[src/rtl/instr_fetch_pkg.sv]
// Shared fetch-unit types and constants.
// Holds the fetch FSM state type, the NOP encoding and the default reset PC.
package package_param;

  typedef enum logic [1:0] {
    ST_FETCH = 2'd0,
    ST_WAIT  = 2'd1,
    ST_DROP  = 2'd2
  } fetch_state_e;

  localparam logic [31:0] NOP          = 32'h0000_0013;
  localparam logic [31:0] DEF_RESET_PC = 32'h0000_0000;

endpackage

[src/rtl/instr_fetch_if.sv]
// Instruction memory request/response bus.
// One request pulse per fetch, in-order single-cycle ack with data.
interface instr_fetch_if;
    logic        req;
    logic [31:0] addr;
    logic        ack;
    logic [31:0] rdata;

    modport master (
        output req,
        output addr,
        input  ack,
        input  rdata
    );

    modport slave (
        input  req,
        input  addr,
        output ack,
        output rdata
    );
endinterface

[src/rtl/instr_fetch_queue.sv]
// Prefetch queue: DEPTH entries of {pc, instr}, synchronous flush.
// DEPTH must be a power of two (2 or 4) so pointers wrap naturally.
module fetch_queue
  import package_param::*;
#(
    parameter int DEPTH = 2
) (
    input  logic        clk,
    input  logic        rst,
    input  logic        flush,
    input  logic        push,
    input  logic [63:0] wdata,
    input  logic        pop,
    output logic [63:0] head,
    output logic [2:0]  count
);
    localparam int PW = (DEPTH == 4) ? 2 : 1;

    logic [63:0]   mem [DEPTH];
    logic [PW-1:0] wr_ptr;
    logic [PW-1:0] rd_ptr;

    always_ff @(posedge clk) begin
        if (rst || flush) begin
            wr_ptr <= '0;
            rd_ptr <= '0;
            count  <= '0;
        end else begin
            if (push) wr_ptr <= wr_ptr + PW'(1);
            if (pop)  rd_ptr <= rd_ptr + PW'(1);
            count <= count + {2'b00, push} - {2'b00, pop};
        end
    end

    always_ff @(posedge clk) begin
        if (push && !flush && !rst) mem[wr_ptr] <= wdata;
    end

    assign head = mem[rd_ptr];
endmodule

[src/rtl/instr_fetch.sv]
// Instruction fetch: one outstanding imem request, prefetch queue, redirect.
// Define IF_BYPASS_EN for a zero-cycle ack->valid path when the queue is empty.
module instr_fetch
  import package_param::*;
#(
    parameter logic [31:0] RESET_PC = DEF_RESET_PC,
    parameter int          QDEPTH   = 2
) (
    input  logic                 i_clk,
    input  logic                 i_reset,
    input  logic                 i_pc_sel,
    input  logic [31:0]          i_alu_data,
    input  logic                 i_stall,
    instr_fetch_if.master        imem,
    output logic [31:0]          o_instr,
    output logic [31:0]          o_pc,
    output logic                 o_instr_vld
);
    localparam logic [1:0] FETCH = ST_FETCH;
    localparam logic [1:0] WAIT  = ST_WAIT;
    localparam logic [1:0] DROP  = ST_DROP;
    localparam logic [2:0] QD    = 3'(QDEPTH);

    logic [1:0]  state;
    logic [31:0] fpc;
    logic [31:0] req_pc;
    logic [31:0] last_pc;
    logic [2:0]  q_count;
    logic [63:0] q_head;
    logic        q_vld;
    logic        accept;
    logic        byp;
    logic        redirect;
    logic        issue;
    logic        push;
    logic        pop;
    logic        unused_bits;

    assign unused_bits = ^i_alu_data[1:0];
    assign q_vld  = (q_count != 3'd0);
    assign accept = imem.ack && (state == WAIT);

`ifdef IF_BYPASS_EN
    assign byp = accept && !q_vld && !i_reset;
`else
    assign byp = 1'b0;
`endif

    assign o_instr_vld = q_vld || byp;
    assign redirect    = i_pc_sel && o_instr_vld && !i_stall;
    assign issue       = (state == FETCH) && (q_count < QD)
                         && !redirect && !i_reset;
    // A bypassed word consumed the same cycle never enters the queue.
    assign push = accept && !redirect && !i_reset && !(byp && !i_stall);
    assign pop  = q_vld && !i_stall;

    assign imem.req  = issue;
    assign imem.addr = fpc;

    always_comb begin
        o_instr = NOP;
        o_pc    = last_pc;
        if (q_vld) begin
            o_instr = q_head[31:0];
            o_pc    = q_head[63:32];
        end else if (byp) begin
            o_instr = imem.rdata;
            o_pc    = req_pc;
        end
    end

    fetch_queue #(.DEPTH(QDEPTH)) u_queue (
        .clk   (i_clk),
        .rst   (i_reset),
        .flush (redirect),
        .push  (push),
        .wdata ({req_pc, imem.rdata}),
        .pop   (pop),
        .head  (q_head),
        .count (q_count)
    );

    always_ff @(posedge i_clk) begin
        if (i_reset) begin
            // An abandoned request still owes an ack; swallow it later.
            state   <= (state != FETCH && !imem.ack) ? DROP : FETCH;
            fpc     <= RESET_PC;
            req_pc  <= RESET_PC;
            last_pc <= RESET_PC;
        end else begin
            if (o_instr_vld) last_pc <= o_pc;
            if (issue) begin
                req_pc <= fpc;
                fpc    <= fpc + 32'd4;
            end
            if (redirect) fpc <= {i_alu_data[31:2], 2'b00};
            case (state)
                FETCH: if (issue) state <= WAIT;
                WAIT: begin
                    if (imem.ack)     state <= FETCH;
                    else if (redirect) state <= DROP;
                end
                DROP: if (imem.ack) state <= FETCH;
                default: state <= FETCH;
            endcase
        end
    end
endmodule

[src/flat_wrapper.sv]
// flat-port wrapper written by rule: the top's interface ports become plain ports
module instr_fetch_flat import package_param::*;
#(
    parameter logic [31:0] RESET_PC = DEF_RESET_PC,
    parameter int          QDEPTH   = 2
)
  (i_clk, i_reset, i_pc_sel, i_alu_data, i_stall, o_instr, o_pc, o_instr_vld, imem_req, imem_addr, imem_ack, imem_rdata);
  instr_fetch_if imem_i ();
  input  logic i_clk;
  input  logic i_reset;
  input  logic i_pc_sel;
  input  logic [31:0] i_alu_data;
  input  logic i_stall;
  output logic [31:0] o_instr;
  output logic [31:0] o_pc;
  output logic o_instr_vld;
  output wire logic [$bits(imem_i.req)-1:0] imem_req;
  output wire logic [$bits(imem_i.addr)-1:0] imem_addr;
  input wire logic [$bits(imem_i.ack)-1:0] imem_ack;
  input wire logic [$bits(imem_i.rdata)-1:0] imem_rdata;
  assign imem_req = imem_i.req;
  assign imem_addr = imem_i.addr;
  assign imem_i.ack = imem_ack;
  assign imem_i.rdata = imem_rdata;
  instr_fetch #(.RESET_PC(RESET_PC), .QDEPTH(QDEPTH)) u_core (.i_clk(i_clk), .i_reset(i_reset), .i_pc_sel(i_pc_sel), .i_alu_data(i_alu_data), .i_stall(i_stall), .imem(imem_i), .o_instr(o_instr), .o_pc(o_pc), .o_instr_vld(o_instr_vld));
endmodule
[config.mk]
export PLATFORM = asap7
export DESIGN_NAME = instr_fetch_flat
export DESIGN_NICKNAME = d
export VERILOG_FILES = /design/src/rtl/instr_fetch_pkg.sv /design/src/rtl/instr_fetch_if.sv /design/src/rtl/instr_fetch_queue.sv /design/src/rtl/instr_fetch.sv /design/src/flat_wrapper.sv
export SDC_FILE = /design/constraint.sdc
export NUM_CORES = 1
export LEC_CHECK = 0
export BUFFER_PORTS_ARGS = -buffer_cell BUFx2_ASAP7_75t_R
export CAP_MARGIN = 20
export CORE_MARGIN = 3
export CORE_UTILIZATION = 60
export CORNER = BC
export CTS_CLUSTER_DIAMETER = 50
export DETAILED_ROUTE_END_ITERATION = 7
export GPL_TIMING_DRIVEN = 0
export HOLD_SLACK_MARGIN = 10.0
export PLACE_DENSITY = 0.94
export SETUP_SLACK_MARGIN = 5.0
export SLEW_MARGIN = 0
export SYNTH_ARGS = -nofsm -noshare
export SYNTH_HDL_FRONTEND = slang
export SYNTH_HIERARCHICAL = 1
export SYNTH_MINIMUM_KEEP_SIZE = 0
export SYNTH_SLANG_ARGS = --single-unit
[constraint.sdc]
# times in ps, capacitances in fF
create_clock -name i_clk -period 650 [get_ports i_clk]
set_input_delay 0 -clock i_clk [delete_from_list [all_inputs] [get_ports i_clk]]
set_output_delay 0 -clock i_clk [all_outputs]
set_load 1 [all_outputs]
==> flow_metrics.tcl, run 1 <==
set metrics [dict create \
    fillers 813 \
    die_w_um 22.2 \
    drt-initial-drc-count 358 \
    ys_ff_latch 228 \
    portBuffers 162 \
    wl_m3_mm 2.91 \
    synth_xor_area_share_pct 0.719 \
    synthTopCellsByArea "DFFHQNx1 (42%), AO21x1 (7.4%), OA21x2 (6.8%)" \
    power_frac_comb_pct 49.8 \
    r2r_start "u_core/u_queue/count[1]$_SDFF_PP0_" \
    drive_gt1_share_pct 53.8 \
    worst_pin_slew_ps 53.3 \
    timing.critical_path.fanout_max 10 \
    htree_levels 1 \
    synth.avg_cell_area_um2 0.122 \
    crit_type "flip-flop to flip-flop" \
    power_switching_mw 0.986 \
    drt-total-wl_mm 5.67 \
    grt_max_degree 13 \
    crit_path_end_kind "flip-flop" \
    fp-row-count 59 \
    wl_per_cell_um 2.70 \
    rrSetupSlack_ps 291 \
    wl_m2_mm 1.58 \
    wl_m4_um 881 \
    regArea_um2 66.5 \
    coreArea_um2 258 \
    arrival_ps 423 \
    die_h_um 22.2 \
    synth_comb_area_leader "simple AND/OR/NAND/NOR gates" \
    synthArstFlopShare_pct 0 \
    r2r-end "u_core/u_queue/mem[0][24]$_DFFE_PP_" \
    startpoint "u_core/u_queue/count[1]$_SDFF_PP0_" \
    route.vias.total 15982 \
    place_inst 1585 \
    clockBufferDepth 3 \
    clk_latency_ps 74 \
    cts_tree "done" \
    whs_ps 14.5 \
    final_area_um2 215 \
    max_cap_violations 0 \
    ys_seq_area_share_pct 42.0 \
    yosys_warnings 34 \
    drtAntennaViolNets 0 \
    start_util_pct 61.3 \
    n_antenna_cell 0 \
    grt_pass1_vias 13783 \
    max_freq_mhz 2790 \
    synth_fa_ha_area_share_pct 0.129 \
    internal_power_mw 1.80 \
    syn2layout_area_growth_pct 35.9 \
    maxSlewViolCount 0 \
    netlist_instances 1300 \
    path_clk_slew_ps 13 \
    grt_use_total_pct 12.0 \
    vias_per_cell 7.61 \
    dp_hpwl_mm 2.91 \
    fin_ws_ps 291 \
    rsz0062_at_grt "no" \
    grt.overflow.total 0 \
    fin_setup_tns_ps 0 \
    yosys-top-cells-count "DFFHQNx1 (228), INVx1 (200), AO21x1 (134)" \
    clockRootBuffer "BUFx4" \
    fin_nets 2032 \
    drc 0 \
    period_needed_ps 359 \
    dpl_cell_area_um2 174 \
    crit_path_end "u_core/u_queue/mem[0][24]$_DFFE_PP_" \
    status "finished clean" \
    hold_class "primary input to flip-flop" \
    worstPathRequired_ps 714 \
    grt_pass1_wl_mm 7.73 \
    syn_area_um2 158 \
    synth_top_flop_cell "DFFHQNx1" \
    final-hold-violation-count 0 \
    peakVddDrop_mv 7.36 \
    postLayoutCoreUtil_pct 83.3 \
    synth.most_common_cell "DFFHQNx1" \
    total_power_mw 2.79 \
    cts_buffers 26 \
    post-place-ws_ps 305 \
    reg2regPathDepth 13 \
    gp_congestion 0.549 \
    layout.cells.non_filler 2100 \
    synth-simple-area-share_pct 23.3 \
    report.final.setup_viol 0 \
    pwr-share-clk_pct 16.7 \
    startpoint_type "flip-flop" \
    synth_largest_area_cell "DFFHQNx1" \
    cts.sinks 228 \
    die-area_um2 494 \
    max_slew_margin_pct 83.4 \
    period_share_pct 55.2 \
    cellPowerDensity_nw_per_um2 13000 \
    synth_cell_types 41 \
    synth_compound_area_share_pct 22.7 \
    ios 167 \
    multi_input_area_um2 74.1 \
    sw_frac_of_total_pct 35.4 \
    p_leak_nw 145 \
    synth_top_area_share_pct 42.0 \
    seqPwrFrac_pct 33.5 \
    clock_skew_ps 6.50 \
    first_pass_iters 4 \
]
logic make-up after synthesis:
logic type,Yosys count
xor+xnor,7
fa+ha+maj,1
simple gates,397
other cells,1
flops,228
buf+inv,309
compound gates,357
sequential cells by signal (all words and copies together), names as in the netlist, named ones only:
name and flops:
u_core/req_pc 30, u_core/last_pc 32, u_core/state 2, u_core/imem.addr 30, u_core/u_queue/wr_ptr 1, u_core/u_queue/count 3, u_core/u_queue/mem 128, u_core/u_queue/rd_ptr 1
placed cells by master (no fill, tap or decap), types with 29 or more instances in the layout:
master | synthesis | routed
BUFx2 | 76 | 708
AND4x1 | 69 | 69
AO21x1 | 134 | 134
OA21x2 | 105 | 105
AND2x2 | 70 | 70
OA211x2 | 29 | 29
NOR2x1 | 44 | 44
INVx1 | 200 | 200
DFFHQNx1 | 228 | 228
AND3x1 | 76 | 76
AO21x2 | 49 | 49
NAND2x1 | 71 | 71
cell type report:
class | count | share of cell area [%]
multi-input combinational | 762 | 34.5
sequential | 228 | 30.9
timing repair buffer | 629 | 21.3
inverter | 205 | 4.21
buffer | 104 | 3.95
clock buffer | 47 | 3.23
tap | 118 | 1.60
clock inverter | 1 | 0.163
tie | 6 | 0.122
critical path, cell delays in order (launching register included):
cell and delay [ps]:
DFFHQNx1 42, INVx1 21, NOR3x1 29, OR3x2 29, BUFx3 24, BUFx3 26, AND4x1 40, AND2x4 22
BUFx3 22, BUFx3 23, AND3x1 20, BUFx2 14, AO21x2 12, BUFx2 14
per-layer routing:
metal,track usage [%],vias to the layer above
M1,-,5663
M4,5.09,335
M6,0,0
M7,0,-
M2,23.1,8084
M5,3.37,2
M3,26.3,1898
timing repair:
item / 4_1_cts / 5_1_grt
hold buffers: 329 / 138
resized for setup: 0 / 0
setup buffers: 0 / 0
hold endpoints to repair: 186 / 111
worst min path at each step:
| stage | start | end | slack, ps | depth (start not counted) |
|---|---|---|---|---|
| CTS | i_alu_data[8] | u_core/imem.addr[8]$_SDFFE_PP0P_ | -48 | 3 |
| global route | i_alu_data[5] | u_core/imem.addr[5]$_SDFFE_PP0P_ | 12 | 8 |
| floorplan | imem_ack | u_core/state[1]$_DFFE_PP_ | -4 | 1 |
| finish | i_alu_data[5] | u_core/imem.addr[5]$_SDFFE_PP0P_ | 15 | 8 |
| detailed placement | imem_ack | u_core/state[1]$_DFFE_PP_ | 11 | 2 |
| global placement | imem_ack | u_core/state[1]$_DFFE_PP_ | 11 | 2 |
power groups by stage:
stage | registers [mW] | logic (mW) | clock network, mW
final | 0.933 | 1.39 | 0.466
after global routing | 0.937 | 1.42 | 0.476
after CTS | 0.924 | 1.29 | 0.455
after detailed placement | 0.941 | 1.20 | 0
after global placement | 0.938 | 1.18 | 0
after floorplan | 0.932 | 0.939 | 0
Note: power is estimated with default switching activity, not from simulation.
==> run 2, diff against run 1 <==
Settings changed: ABC_AREA set to 1, CORE_UTILIZATION 60 to 54, PLACE_DENSITY 0.94 to 0.89.
Clock period 650 ps to 300 ps, I/O delays scaled along.
==> run 2 against run 1 <==
Compared with the run above: sequential share of layout area shrank 2.6 points; global-route usage is 2.2 points lower; largest power group unchanged; via count decreased by 6.5%; final cell count is 4.7% higher; setup slack got worse by 280 ps; core utilization fell by 13 points; count of clock-buffer cells in the layout shrank 3.
==> flow_metrics.tcl, run 2 <==
set metrics [dict create \
    status "finished clean" \
    gp_congestion 0.571 \
    dp_hpwl_mm 3.14 \
    die-area_um2 593 \
    synthArstFlopShare_pct 0 \
    die_w_um 24.3 \
    synth.most_common_cell "NAND2x1" \
    drive_gt1_share_pct 42.9 \
    arrival_ps 358 \
    wl_m3_mm 2.59 \
    wl_per_cell_um 2.28 \
    crit_path_end_kind "flip-flop" \
    peakVddDrop_mv 7.87 \
    coreArea_um2 331 \
    cellPowerDensity_nw_per_um2 24700 \
    whs_ps 13.9 \
    start_util_pct 54.9 \
    reg.largest.list "u_core/u_queue/mem: 128 flops, u_core/last_pc: 32 flops" \
    yosys_warnings 34 \
    period_share_pct 95.9 \
    reg2regPathDepth 11 \
    ys_seq_area_share_pct 36.6 \
    synth_largest_area_cell "DFFHQNx1" \
    die_h_um 24.3 \
    drtAntennaViolNets 0 \
    cts_tree "done" \
    yosys-top-cells-count "NAND2x1 (240), DFFHQNx1 (228), AO21x1 (166)" \
    drc 0 \
    hold_class "primary input to flip-flop" \
    holdPathEnd "u_core/imem.addr[4]$_SDFFE_PP0P_" \
    grt_pass1_vias 13918 \
    path_clk_slew_ps 14 \
    r2r_start "u_core/u_queue/count[2]$_SDFF_PP0_" \
    clockRootBuffer "BUFx4" \
    final-hold-violation-count 0 \
    netlist_instances 1441 \
    cts_buffers 26 \
    clk_latency_ps 74 \
    fp-row-count 67 \
    crit_type "flip-flop to flip-flop" \
    route.vias.total 14941 \
    grt.overflow.total 0 \
    clock_skew_ps 6.07 \
    rrSetupSlack_ps 12 \
    synth_cell_types 32 \
    grt_max_degree 13 \
    largest_reg_flops 128 \
    vias_per_cell 6.80 \
    synthTopCellsByArea "DFFHQNx1 (37%), NAND3x1 (13%), NAND2x1 (12%)" \
    cts.sinks 228 \
    final_common_cell "BUFx2" \
    synth_top_area_share_pct 36.6 \
    drt-initial-drc-count 194 \
    ios 167 \
    synth_top_flop_cell "DFFHQNx1" \
    first_pass_iters 4 \
    max_cap_violations 0 \
    grt_use_total_pct 9.76 \
    p_leak_nw 152 \
    worstPathRequired_ps 370 \
    layout_common_cells "BUFx2 (621), NAND2x1 (241), DFFHQNx1 (228), AO21x1 (166), NOR2x1 (150)" \
    grt_pass1_wl_mm 7.47 \
    drt-total-wl_mm 5.02 \
    syn_area_um2 182 \
    report.final.setup_viol 0 \
    wl_m2_mm 1.63 \
    period_needed_ps 288 \
    rsz0062_at_grt "no" \
    portBuffers 162 \
    htree_levels 1 \
    synth.avg_cell_area_um2 0.126 \
    maxSlewViolCount 0 \
    top_register "u_core/u_queue/mem" \
    worst_pin_slew_ps 57.4 \
    fin_setup_tns_ps 0 \
    ys_ff_latch 228 \
    hold_path_startpoint "i_alu_data[4]" \
    r2r-end "u_core/u_queue/mem[0][11]$_DFFE_PP_" \
    startpoint_type "flip-flop" \
    max_slew_margin_pct 82.1 \
    fin_nets 2116 \
    wl_m4_um 591 \
    min_path_cells 9 \
    clockBufferDepth 3 \
    syn2layout_area_growth_pct 28.9 \
    timing.critical_path.fanout_max 11 \
    n_antenna_cell 0 \
    max_freq_mhz 3480 \
]
-- run 2: repair_timing --
action | CTS | global route
setup endpoints to repair | 154 | 152
hold buffers | 362 | 39
endpoints found under the hold margin | 228 | 21
cloned | 2 | 0
setup buffers | 4 | 4
pin swaps | 2 | 1
resized for setup | 3 | 5
-- run 2: layout make-up --
type | count | area (µm²)
clock buffer | 44 | 6.37
clock inverter | 2 | 0.146
inverter | 154 | 6.85
tie | 6 | 0.262
sequential | 228 | 66.5
tap | 134 | 3.91
buffer | 100 | 8.40
multi-input combinational | 959 | 100
timing repair buffer | 571 | 41.7
fill | 1324 | 96.8
-- run 2: critical path: stages, from the launching register on --
cell      delay, ps
DFFHQNx1         41
INVx1            15
NOR2x2           18
NAND2x2          16
AND3x1           20
BUFx3            20
BUFx3            30
NOR2x2           24
BUFx3            28
BUFx3            28
NAND3x1          24
NAND2x1           8
-- run 2: stage by stage --
step	cells	power, mW	utilization (%)	setup slack [ps]	cell area (µm²)
final	2198	5.79	70.8	12.4	234
after CTS	2156	5.72	69.8	6.76	231
after floorplan	1446	4.11	-	28.6	182
after global placement	1742	4.61	59.7	-13.7	198
after detailed placement	1742	4.65	59.7	-18.1	198
after global routing	2198	5.97	70.8	2.33	234
-- run 2: routing by layer --
layer | vias to the layer above | GRT usage [%]
M7 | - | 0
M2 | 7857 | 19.8
M3 | 1112 | 21.5
M4 | 181 | 3.34
M6 | 0 | 0
M5 | 2 | 2.36
M1 | 5789 | -
-- run 2: cells by family after synthesis --
kind of cell / synth area share, %
simple gates: 36.5
compound gates: 17.6
buf+inv: 8.37
flops: 36.6
xor+xnor: 0.794
fa+ha+maj: 0.112
other cells: 0.0241
-- run 2: power by group --
group	leakage, nW	internal, mW	total, mW	switching [mW]
clock network	5.39	0.522	0.940	0.417
registers	35.3	1.88	2.08	0.198
logic	111	1.25	2.78	1.52
-- run 2: how the worst max path moves through the flow --
| stage | cells after the start | from | slack [ps] | to |
|---|---|---|---|---|
| 2_1_floorplan | 11 | u_core/u_queue/count[1]$_SDFF_PP0_ | 29 | u_core/u_queue/mem[0][56]$_DFFE_PP_ |
| 3_5_place_dp | 11 | u_core/u_queue/count[1]$_SDFF_PP0_ | -18 | u_core/u_queue/mem[0][8]$_DFFE_PP_ |
| 5_1_grt | 9 | u_core/u_queue/count[2]$_SDFF_PP0_ | 2 | imem_req |
| 6_report | 11 | u_core/u_queue/count[2]$_SDFF_PP0_ | 12 | u_core/u_queue/mem[0][11]$_DFFE_PP_ |
| 3_3_place_gp | 11 | u_core/u_queue/count[1]$_SDFF_PP0_ | -14 | u_core/u_queue/mem[0][39]$_DFFE_PP_ |
| 4_1_cts | 9 | u_core/u_queue/count[2]$_SDFF_PP0_ | 7 | imem_req |
==> run 3, diff against run 2 <==
--- a/config.mk
+++ b/config.mk
@@ -14,2 +14,3 @@
 export CTS_CLUSTER_DIAMETER = 50
+export CTS_CLUSTER_SIZE = 20
 export DETAILED_ROUTE_END_ITERATION = 7
--- a/constraint.sdc
+++ b/constraint.sdc
@@ -4,2 +4,2 @@
 set_output_delay 0 -clock i_clk [all_outputs]
-set_load 1 [all_outputs]
+set_load 0.5 [all_outputs]
==> run 3 against run 2 <==
Compared with the run above: power is 7.3% lower; register-to-register slack hardly changed; final cell count is 1.9% lower; wire length is 3.5% lower; largest cell class unchanged.
==> flow_metrics.tcl, run 3 (synthesized netlist as in run 2, its figures left out) <==
set metrics [dict create \
    status "finished clean" \
    vias_per_cell 6.75 \
    hold_class "primary input to flip-flop" \
    n_antenna_cell 0 \
    top_register "u_core/u_queue/mem" \
    internal_power_mw 3.33 \
    clockBufferDepth 3 \
    drc 0 \
    die_w_um 24.3 \
    grt_pass1_vias 13525 \
    drt-total-wl_mm 4.84 \
    power_switching_mw 2.04 \
    clockRootBuffer "BUFx4" \
    report.final.setup_viol 0 \
    start_util_pct 54.9 \
    cellPowerDensity_nw_per_um2 23400 \
    period_needed_ps 288 \
    layout_common_cells "BUFx2 (599), NAND2x1 (241), DFFHQNx1 (228), AO21x1 (166), NOR2x1 (150)" \
    clock_skew_ps 4.68 \
    cts.sinks 228 \
    dp_hpwl_mm 3.14 \
    portBuffers 162 \
    hold_path_startpoint "i_stall" \
    fp-row-count 67 \
    rrSetupSlack_ps 12 \
    cts_buffers 15 \
    sw_frac_of_total_pct 37.9 \
    startpoint_type "flip-flop" \
    reg.largest.list "u_core/u_queue/mem: 128 flops, u_core/last_pc: 32 flops" \
    pwr-share-clk_pct 10.8 \
    coreArea_um2 331 \
    drt-initial-drc-count 253 \
    power_frac_comb_pct 50.7 \
    max_slew_margin_pct 82.5 \
    crit_type "flip-flop to flip-flop" \
    grt_pass1_wl_mm 7.18 \
    route.vias.total 14551 \
    max_cap_violations 0 \
    grt_use_total_pct 9.36 \
    min_path_cells 8 \
    clk_latency_ps 69 \
    drive_gt1_share_pct 41.7 \
    seqPwrFrac_pct 38.5 \
    postLayoutCoreUtil_pct 69.4 \
    first_pass_iters 6 \
    largest_reg_flops 128 \
    wl_per_cell_um 2.25 \
    dpl_cell_area_um2 198 \
    period_share_pct 96.1 \
    die-area_um2 593 \
    fin_setup_tns_ps 0 \
    p_leak_nw 149 \
    path_clk_slew_ps 18 \
    peakVddDrop_mv 8.28 \
    syn2layout_area_growth_pct 26.4 \
    drtAntennaViolNets 0 \
    holdPathEnd "u_core/u_queue/rd_ptr$_SDFFE_PP0P_" \
    r2r-end "u_core/u_queue/mem[1][19]$_DFFE_PP_" \
    arrival_ps 354 \
    ios 167 \
    rsz0062_at_grt "no" \
    final-hold-violation-count 0 \
    fin_nets 2092 \
    timing.critical_path.fanout_max 11 \
    r2r_start "u_core/u_queue/count[1]$_SDFF_PP0_" \
    reg2regPathDepth 11 \
    maxSlewViolCount 0 \
    max_freq_mhz 3470 \
    final_area_um2 230 \
    gp_congestion 0.571 \
    worstPathRequired_ps 366 \
    crit_path_end_kind "flip-flop" \
    grt.overflow.total 0 \
    grt_max_degree 21 \
    worst_pin_slew_ps 55.9 \
    htree_levels 1 \
    die_h_um 24.3 \
    cts_tree "done" \
    final_common_cell "BUFx2" \
]
==> run 3: cell count changes in the layout (fill, tap and decap cells not counted) <==
cell	before	now
BUFx2	621	599
CKINVDCx10	0	1
BUFx12	2	0
INVx3	2	1
BUFx8	24	12
BUFx4f	8	2
==> run 3: routing by layer <==
layer | vias to the layer above | GRT usage (%) | wire [µm]
M1 | 5723 | - | -
M2 | 7702 | 19.3 | 1640
M3 | 984 | 20.7 | 2510
M4 | 138 | 3.02 | 537
M5 | 2 | 1.89 | 154
M6 | 2 | 0 | 3
M7 | - | 0 | 1
==> run 3: worst max path at each step <==
stage	startpoint	to	slack, ps	cells past startpoint
final	u_core/u_queue/count[1]$_SDFF_PP0_	u_core/u_queue/mem[1][19]$_DFFE_PP_	12	11
after floorplan	u_core/u_queue/count[1]$_SDFF_PP0_	u_core/u_queue/mem[0][56]$_DFFE_PP_	29	11
after global placement	u_core/u_queue/count[1]$_SDFF_PP0_	u_core/u_queue/mem[0][39]$_DFFE_PP_	-14	11
after CTS	u_core/u_queue/count[1]$_SDFF_PP0_	u_core/u_queue/mem[1][35]$_DFFE_PP_	6	13
after detailed placement	u_core/u_queue/count[1]$_SDFF_PP0_	u_core/u_queue/mem[0][8]$_DFFE_PP_	-18	11
after global routing	u_core/u_queue/count[1]$_SDFF_PP0_	u_core/u_queue/mem[1][28]$_DFFE_PP_	5	13
==> run 3: per-stage QoR <==
stage	worst slack [ps]	cells	total power, mW	hold slack (ps)
finish	11.7	2156	5.37	14.3
global route	4.80	2156	5.53	14.4
CTS	5.50	2118	5.30	-9.35
detailed placement	-18.1	1742	4.61	17.7
global placement	-13.7	1742	4.57	17.2
floorplan	28.6	1446	4.07	3.95
==> run 3: power groups by stage <==
stage	registers (mW)	clock network [mW]	logic [mW]
2_1_floorplan	2.09	0	1.98
3_3_place_gp	2.11	0	2.47
3_5_place_dp	2.11	0	2.49
4_1_cts	2.06	0.578	2.66
5_1_grt	2.08	0.608	2.84
6_report	2.07	0.582	2.72
==> run 3: layout make-up <==
cell class                 instances  area, µm²
sequential                       228       66.5
tap                              134       3.91
clock inverter                     2      0.423
timing repair buffer             558       40.8
clock buffer                      15       2.41
multi-input combinational        959        100
inverter                         154       6.85
buffer                           100       8.43
fill                            1380        101
tie                                6      0.262
==> run 3: repair_timing <==
action / in CTS / in global routing
hold endpoints to repair: 225 / 17
resized for setup: 3 / 6
pin swaps: 2 / 1
gates cloned: 2 / 0
setup endpoints to repair: 154 / 150
setup buffers: 3 / 6
hold buffers: 354 / 33
==> run 3: critical path: stages, from the launching register on <==
cell      delay (ps)
DFFHQNx1          46
INVx2             15
NOR2x2            19
NAND2x2           18
AND3x1            21
BUFx3             20
BUFx4f            26
NOR2x2            22
BUFx3             28
BUFx3             29
NAND3x1           21
NAND2x1            8
